===== src/rtl/uart_rx_oversampled.sv =====
// Oversampling UART receiver.
// Frame: start(0), INPUT_DATA_WIDTH data bits LSB first, optional parity, stop(1).
// serial_in passes through a reset-to-1 synchronizer chain. One free counter
// times every sample: the start bit is checked at its midpoint, and every
// later bit is taken one full bit period after the previous sample.
// Good frames pulse data_is_valid and update received_data. A parity mismatch
// pulses rx_error. A low stop bit pulses framing_error, and the receiver then
// waits for the line to return high, so a break is not decoded as a stream of
// frames. The state register state_q is a named enum for easy probing.
module uart_rx_oversampled #(
    parameter int INPUT_DATA_WIDTH           = 8,
    parameter int PARITY_ENABLED             = 1,
    parameter int PARITY_TYPE                = 0,
    parameter int CLOCKS_PER_BIT             = 8,
    parameter int NUMBER_OF_RX_SYNCHRONIZERS = 3
) (
    input  logic                        clk,
    input  logic                        reset,
    input  logic                        serial_in,
    output logic [INPUT_DATA_WIDTH-1:0] received_data,
    output logic                        data_is_valid,
    output logic                        rx_error,
    output logic                        framing_error,
    output logic                        o_busy
);

    localparam int CNT_W = $clog2(CLOCKS_PER_BIT);
    localparam int IDX_W = (INPUT_DATA_WIDTH > 1) ? $clog2(INPUT_DATA_WIDTH) : 1;
    localparam int SYN_N = NUMBER_OF_RX_SYNCHRONIZERS;

    // Sample points: mid start bit, then one full bit period apart.
    localparam logic [CNT_W-1:0] CNT_HALF   = CNT_W'(CLOCKS_PER_BIT / 2 - 1);
    localparam logic [CNT_W-1:0] CNT_LAST   = CNT_W'(CLOCKS_PER_BIT - 1);
    localparam logic [IDX_W-1:0] IDX_LAST   = IDX_W'(INPUT_DATA_WIDTH - 1);
    localparam logic             HAS_PARITY = (PARITY_ENABLED != 0);
    localparam logic             ODD_PARITY = (PARITY_TYPE != 0);

    typedef enum logic [2:0] {
        S_IDLE      = 3'd0,
        S_START     = 3'd1,
        S_DATA      = 3'd2,
        S_PARITY    = 3'd3,
        S_STOP      = 3'd4,
        S_WAIT_HIGH = 3'd5
    } state_t;

    logic [SYN_N-1:0]            sync_q, sync_d;
    state_t                      state_q, state_d;
    logic [CNT_W-1:0]            cnt_q, cnt_d;
    logic [IDX_W-1:0]            idx_q, idx_d;
    logic [INPUT_DATA_WIDTH-1:0] shift_q, shift_d;
    logic                        parity_q, parity_d;
    logic [INPUT_DATA_WIDTH-1:0] data_q, data_d;
    logic                        valid_q, valid_d;
    logic                        perr_q, perr_d;
    logic                        ferr_q, ferr_d;
    logic                        busy_q, busy_d;

    logic rx_s;
    logic parity_ok;

    assign rx_s      = sync_q[SYN_N-1];
    assign parity_ok = (parity_q == ((^shift_q) ^ ODD_PARITY));

    // Synchronizer chain: serial_in enters at bit 0 and leaves at the top bit.
    always_comb begin
        sync_d[0] = serial_in;
        for (int i = 1; i < SYN_N; i++) begin
            sync_d[i] = sync_q[i-1];
        end
    end

    // Next-state logic: bit timing, data capture, frame checks and pulses.
    always_comb begin
        state_d  = state_q;
        cnt_d    = cnt_q;
        idx_d    = idx_q;
        shift_d  = shift_q;
        parity_d = parity_q;
        data_d   = data_q;
        valid_d  = 1'b0;
        perr_d   = 1'b0;
        ferr_d   = 1'b0;

        case (state_q)
            S_IDLE: begin
                cnt_d = '0;
                if (!rx_s) begin
                    state_d = S_START;
                end
            end

            S_START: begin
                if (cnt_q == CNT_HALF) begin
                    cnt_d   = '0;
                    idx_d   = '0;
                    // A high line at mid start bit means the low was only a glitch.
                    state_d = rx_s ? S_IDLE : S_DATA;
                end else begin
                    cnt_d = cnt_q + 1'b1;
                end
            end

            S_DATA: begin
                if (cnt_q == CNT_LAST) begin
                    cnt_d          = '0;
                    shift_d[idx_q] = rx_s;
                    idx_d          = idx_q + 1'b1;
                    if (idx_q == IDX_LAST) begin
                        state_d = HAS_PARITY ? S_PARITY : S_STOP;
                    end
                end else begin
                    cnt_d = cnt_q + 1'b1;
                end
            end

            S_PARITY: begin
                if (cnt_q == CNT_LAST) begin
                    cnt_d    = '0;
                    parity_d = rx_s;
                    state_d  = S_STOP;
                end else begin
                    cnt_d = cnt_q + 1'b1;
                end
            end

            S_STOP: begin
                if (cnt_q == CNT_LAST) begin
                    cnt_d = '0;
                    if (rx_s) begin
                        state_d = S_IDLE;
                        if (!HAS_PARITY || parity_ok) begin
                            valid_d = 1'b1;
                            data_d  = shift_q;
                        end else begin
                            perr_d = 1'b1;
                        end
                    end else begin
                        // A low stop bit hides any parity verdict.
                        ferr_d  = 1'b1;
                        state_d = S_WAIT_HIGH;
                    end
                end else begin
                    cnt_d = cnt_q + 1'b1;
                end
            end

            S_WAIT_HIGH: begin
                cnt_d = '0;
                if (rx_s) begin
                    state_d = S_IDLE;
                end
            end

            default: begin
                state_d = S_IDLE;
                cnt_d   = '0;
            end
        endcase

        busy_d = (state_d != S_IDLE);
    end

    // Registered state and outputs; synchronous reset aborts any frame in flight.
    always_ff @(posedge clk) begin
        if (reset) begin
            sync_q   <= '1;
            state_q  <= S_IDLE;
            cnt_q    <= '0;
            idx_q    <= '0;
            shift_q  <= '0;
            parity_q <= 1'b0;
            data_q   <= '0;
            valid_q  <= 1'b0;
            perr_q   <= 1'b0;
            ferr_q   <= 1'b0;
            busy_q   <= 1'b0;
        end else begin
            sync_q   <= sync_d;
            state_q  <= state_d;
            cnt_q    <= cnt_d;
            idx_q    <= idx_d;
            shift_q  <= shift_d;
            parity_q <= parity_d;
            data_q   <= data_d;
            valid_q  <= valid_d;
            perr_q   <= perr_d;
            ferr_q   <= ferr_d;
            busy_q   <= busy_d;
        end
    end

    assign received_data = data_q;
    assign data_is_valid = valid_q;
    assign rx_error      = perr_q;
    assign framing_error = ferr_q;
    assign o_busy        = busy_q;

endmodule


===== config.mk =====
export PLATFORM = asap7
export DESIGN_NAME = uart_rx_oversampled
export DESIGN_NICKNAME = d
export VERILOG_FILES = /design/src/rtl/uart_rx_oversampled.sv
export SDC_FILE = /design/constraint.sdc
export NUM_CORES = 1
export LEC_CHECK = 0
export ABC_CLOCK_PERIOD_IN_PS = 290
export BUFFER_PORTS_ARGS = -buffer_cell BUFx2_ASAP7_75t_R
export CAP_MARGIN = 5
export CORE_MARGIN = 1.2
export CORE_UTILIZATION = 30
export CORNER = BC
export CTS_BUF_LIST = BUFx2_ASAP7_75t_R
export DETAILED_ROUTE_END_ITERATION = 8
export PLACE_DENSITY = 0.58
export SETUP_SLACK_MARGIN = 15.0
export SLEW_MARGIN = 20
export SYNTH_ARGS = -nofsm -noshare
export SYNTH_HDL_FRONTEND = slang
export SYNTH_SLANG_ARGS = --single-unit

===== constraint.sdc =====
# times in ps, capacitances in fF
create_clock -name clk -period 290 [get_ports clk]
set_input_delay 58 -clock clk [delete_from_list [all_inputs] [get_ports clk]]
set_output_delay 58 -clock clk [all_outputs]
set_load 5 [all_outputs]

* After elaboration in Yosys (flattened, before gate mapping)
Cells that the tools add are included.
** Operators by class
- $add $sub $neg :: 2
- $mul :: 0
- Div/mod/pow operators :: 0
- $lt $le $gt $ge :: 2
- Eq/ne operators :: 11
- Shifts and indexed selects :: 0
- Multiplexer cells :: 22
- Bitwise gates (word level) :: 3
- Reduce and logical (&&, ||, !) cells :: 12
** Operator list (count)
- 2-to-1 mux 3 bit :: 12
- case mux 3 bit (6 select lines) :: 1
- == test 3 bit (second input constant) :: 4
- case mux 3 bit (2 select lines) :: 2
- == test 3 x 2 -> 1 bit (second input constant) :: 3
- bitwise mux 8 bit :: 1
- XOR reduction 8 bit :: 1
- adder 3 x 1 -> 3 bit (second input constant) :: 2
- OR reduction 3 bit :: 2
- < comparator 3 x 4 -> 1 bit (second input constant) :: 1
- 2-to-1 mux 1 bit :: 4
- inequality test 2 bit (second input constant) :: 2
- AND reduction 2 bit :: 2
- AND reduction 4 bit :: 1
- OR reduction 4 bit :: 1
- demux 1 bit (select 3 bit) :: 1
- == test 3 x 1 -> 1 bit (second input constant) :: 1
- greater-or-equal comparator 3 x 1 -> 1 bit (second input constant) :: 1
- zero test 3 bit :: 1
- inverter 1 bit :: 3
- AND reduction 3 bit :: 1
- nonzero test 3 bit :: 1
- 2-to-1 mux 2 bit :: 1
- nonzero test 2 bit :: 1
- 2 further kinds :: 2
** Word-level totals
- Bits in registers :: 33
- Bits in latches :: 0
- Bits in writable memories :: 0
- ROM bits :: 0
- Output and inout port bits :: 12
- Word-level logic and storage cells :: 63
- Memories kept :: 0

* Logic depth before layout (Yosys ltp)
- Depth in word-level cells :: 5
- Mapped depth :: 8

* Worst setup path before layout
No wires, ideal clock.
- Kind :: reg-to-reg
- From :: register cnt_q[2]
- To :: register busy_q, in the netlist o_busy
- Setup time :: 14.9 ps
- Data arrival time :: 209.3 ps
- Setup slack :: 65.8 ps
- Cell stages (with the launch flop) :: 8
- Path buffers :: 1
- Clock period less this slack :: 224.2 ps
- Cells stage by stage :: DFFHQNx1 > OR3x2 > OR5x1 > BUFx3 > OR3x2 > OA211x2 > NOR2x2 > OR3x2
** On the way
- Word-level cells in the longest chain between the ends :: 4
- Elaborated cells between the ends (all ways) :: 8
- Classes of those cells :: eq/ne: 2; mux: 5; reduce/logical: 1
** RTL lines
- start, declared :: line 49 : logic [CNT_W-1:0] cnt_q, cnt_d;
- start signal, assigned :: line 181 : cnt_q <= cnt_d;
- == test 3 bit or == test 3 x 2 -> 1 bit (tied branches)
- 2-to-1 mux 3 bit, on equally long branches
- case mux 3 bit (6 select lines) (*) :: line 85 : case (state_q)
- nonzero test 3 bit (*) :: line 161 : busy_d = (state_d != S_IDLE);
- end signal, assigned :: line 189 : busy_q <= busy_d;
- end, declared :: line 57 : logic busy_q, busy_d;
Mark *: on every way between the ends. The rest lies on a longest branch, timed or not.
A chain may end at the register's enable or synchronous reset.

* Worst setup path after layout
- From :: register cnt_q[0]
- To :: register busy_q, in the netlist o_busy
The elaborated chain is that of the path after synthesis.

==> flow_summary.yaml <==
synthesis:
  synth.avg_cell_area_sq_um: 0.130
  ys_seq_area_share_pct: 42.3
  synth_top_area_share_pct: 42.3
  syn-num-nets: 178
  yosys_warnings: 1
  yosysUniqueCellTypes: 27
  yosys-top-cells-count: "DFFHQNx1 (33), INVx1 (29), OR3x1 (17)"
  syn-instance-count: 175
  ys_ff_latch: 33
  synth_flop_cell: "DFFHQNx1"
  yosysTopAreaCell: "DFFHQNx1"
  synthesis.area_sq_um: 22.7
  ys_async_sr_fraction_pct: 0
  synth.most_common_cell: "DFFHQNx1"
  ys_top_cells_by_area: "DFFHQNx1 (42%), OA211x2 (8.2%), OR3x1 (6.5%)"
status:
  status: "finished clean"
global_routing:
  overflow: 0
  grt_pass1_vias: 1347
  grt_pass1_wl_microns: 573
  grt_util_all_layers_pct: 3.52
  grt_max_degree: 21
route:
  num_vias: 1362
  drtPass1Iterations: 3
  drc_errors: 0
  wire_per_inst_microns: 1.34
  totalWireLength_microns: 335
  via_per_inst: 5.45
  drt-initial-drc-count: 57
  routed-wl-m3_microns: 144
  ant_nets: 0
  routedLengthm2_microns: 164
  wl_m4_microns: 21
clock_network:
  clock_latency_ps: 39
  cts_resized: 0
  clkSinkCount: 33
  root_buffer: "BUFx2"
  clockBufferDepth: 2
  cts_setup_buffers: 0
  hold_buffers: 0
  cts_buffers: 5
  cts.reportedPaths.clkPinSlew_ps: 25
  cts_tree: "done"
  htreeDepth: 2
setup_path:
  path_class: "reg2reg"
  cp_max_fo: 7
  start_kind: "flop"
  arrival_ps: 267
  endpoint_kind: "flop"
  crit_chain: "OR3x2 -> OR5x1 -> OR3x2 -> OA211x2 -> NOR2x2 -> OR3x2"
  cp.required_ps: 324
  cp.depth: 6
  cp_top_family: "simple AND/OR/NAND/NOR gates"
  cpPeakStageDelay_ps: 56
  cpMaxStageDelayCell: "DFFHQNx1"
  r2r_cells: 6
  crit_top_cell: "OR3x2"
  crit_buf_inv: 0
layout:
  final-seq-area_sq_um: 9.62
  drive_above_1_share_pct: 36.7
  syn_to_final_growth_pct: 11.3
  finalNetCount: 190
  n_antenna_cell: 0
  multi_input_area_sq_um: 11.0
  fill_cells: 364
sta:
  finalCritPeriodShare_pct: 80.4
  setup_viol: 0
  setup_ws_ps: 56.9
  final_max_slew_viol_count: 0
  relSlewSlack_pct: 71.1
  fin_skew_ps: 4.69
  finalHoldViolations: 0
  tightestPinTransition_ps: 92.4
  setup_tns_ps: 0
  min_period_ps: 233
  rsz0062_at_grt: "no"
  fmax_ghz: 4.29
placed_design:
  io_buffer_count: 14
  place.gp.congestion: 0.493
  dp_slack_ps: 54.5
  place_hpwl_microns: 245
die:
  rows: 31
  die_height_microns: 11.1
  die_x_microns: 11.1
  core_sq_um: 72.3
  die-area_sq_um: 123
  initial_utilization_pct: 31.5
  io_pins: 15
flow_run:
  maxCapViolations: 0
worst_hold_path:
  whs_path_depth: 1
  hp-class: "reg2reg"
pwr:
  powerDensity_nw_per_um2: 10700
  power_leakage_nw: 15.8
  irDropWorstVdd_v: 0.00186
cells in the final DEF, fill, tap and decap left out:
master and count:
DFFHQNx1 33, INVx1 29, BUFx2 20, OR3x1 17, OA211x2 16, NAND2x1 15
XNOR2x2 9, AND2x2 7, NOR2x1 5, AO21x1 5, OA21x2 4, AND3x1 4
OR3x2 3, AOI21x1 3, OR2x2 3, NOR3x1 2, AND4x1 2, XOR2x2 2
OR3x4 2, OR5x1 1, AOI211x1 1, AND5x1 1, NOR2x2 1, OR4x1 1
INVx3 1, INVx2 1
where the power goes:
part / internal (mW) / switching (mW)
sequential: 0.171 / 0.00125
combinational: 0.00290 / 0.00510
clock: 0.0306 / 0.0606
total: 0.205 / 0.0669
state kept, by name, indices dropped and copies added, names as in the netlist:
signal,count
framing_error,1
rx_error,1
parity_q,1
o_busy,1
shift_q,8
state_q,3
idx_q,3
received_data,8
cnt_q,3
data_is_valid,1
sync_q,3
routing by layer:
layer | up-vias | GRT usage, % | share of wire (%)
M6 | 0 | 0 | 0
M1 | 596 | - | -
M2 | 711 | 8.23 | 49
M4 | 7 | 1.67 | 6.3
M3 | 48 | 6.45 | 43
M5 | 0 | 0.812 | 1.5
M7 | - | 0 | 0
worst paths after layout:
path         startpoint         to  slack, ps
max            cnt_q[0]     o_busy         57
min           sync_q[0]  sync_q[1]         31
max reg2reg    cnt_q[0]     o_busy         57
min reg2reg   sync_q[0]  sync_q[1]         31
kinds of logic (layout without fill, tap and decap cells):
family / Yosys count / count (layout) / share of synthesized area [%]
DFF: 33 / 33 / 42.3
xor gates and xnor gates: 11 / 11 / 7.76
AOI/OAI and AO/OA: 29 / 29 / 14.2
and+or+nand+nor: 64 / 64 / 26.5
buffers and inverters: 38 / 51 / 9.17
final cells by class:
cell class	count	area share, %
sequential	33	38.0
inverter	29	5.01
tap	62	7.14
multi-input combinational	104	43.6
clock inverter	2	0.518
clock buffer	6	1.73
timing repair buffer	14	4.03
metrics by stage:
| stage | util, % | total power [mW] | hold slack [ps] | instance area, sq um | instances |
|---|---|---|---|---|---|
| 2_1_floorplan | - | 0.187 | 30.4 | 22.7 | 175 |
| 3_3_place_gp | 34.2 | 0.188 | 30.7 | 24.8 | 242 |
| 3_5_place_dp | 34.2 | 0.188 | 30.9 | 24.8 | 242 |
| 4_1_cts | 35.0 | 0.274 | 31.1 | 25.3 | 250 |
| 5_1_grt | 35.0 | 0.279 | 31.1 | 25.3 | 250 |
| 6_report | 35.0 | 0.272 | 30.7 | 25.3 | 250 |
Note: power is estimated with default switching activity, not from simulation.
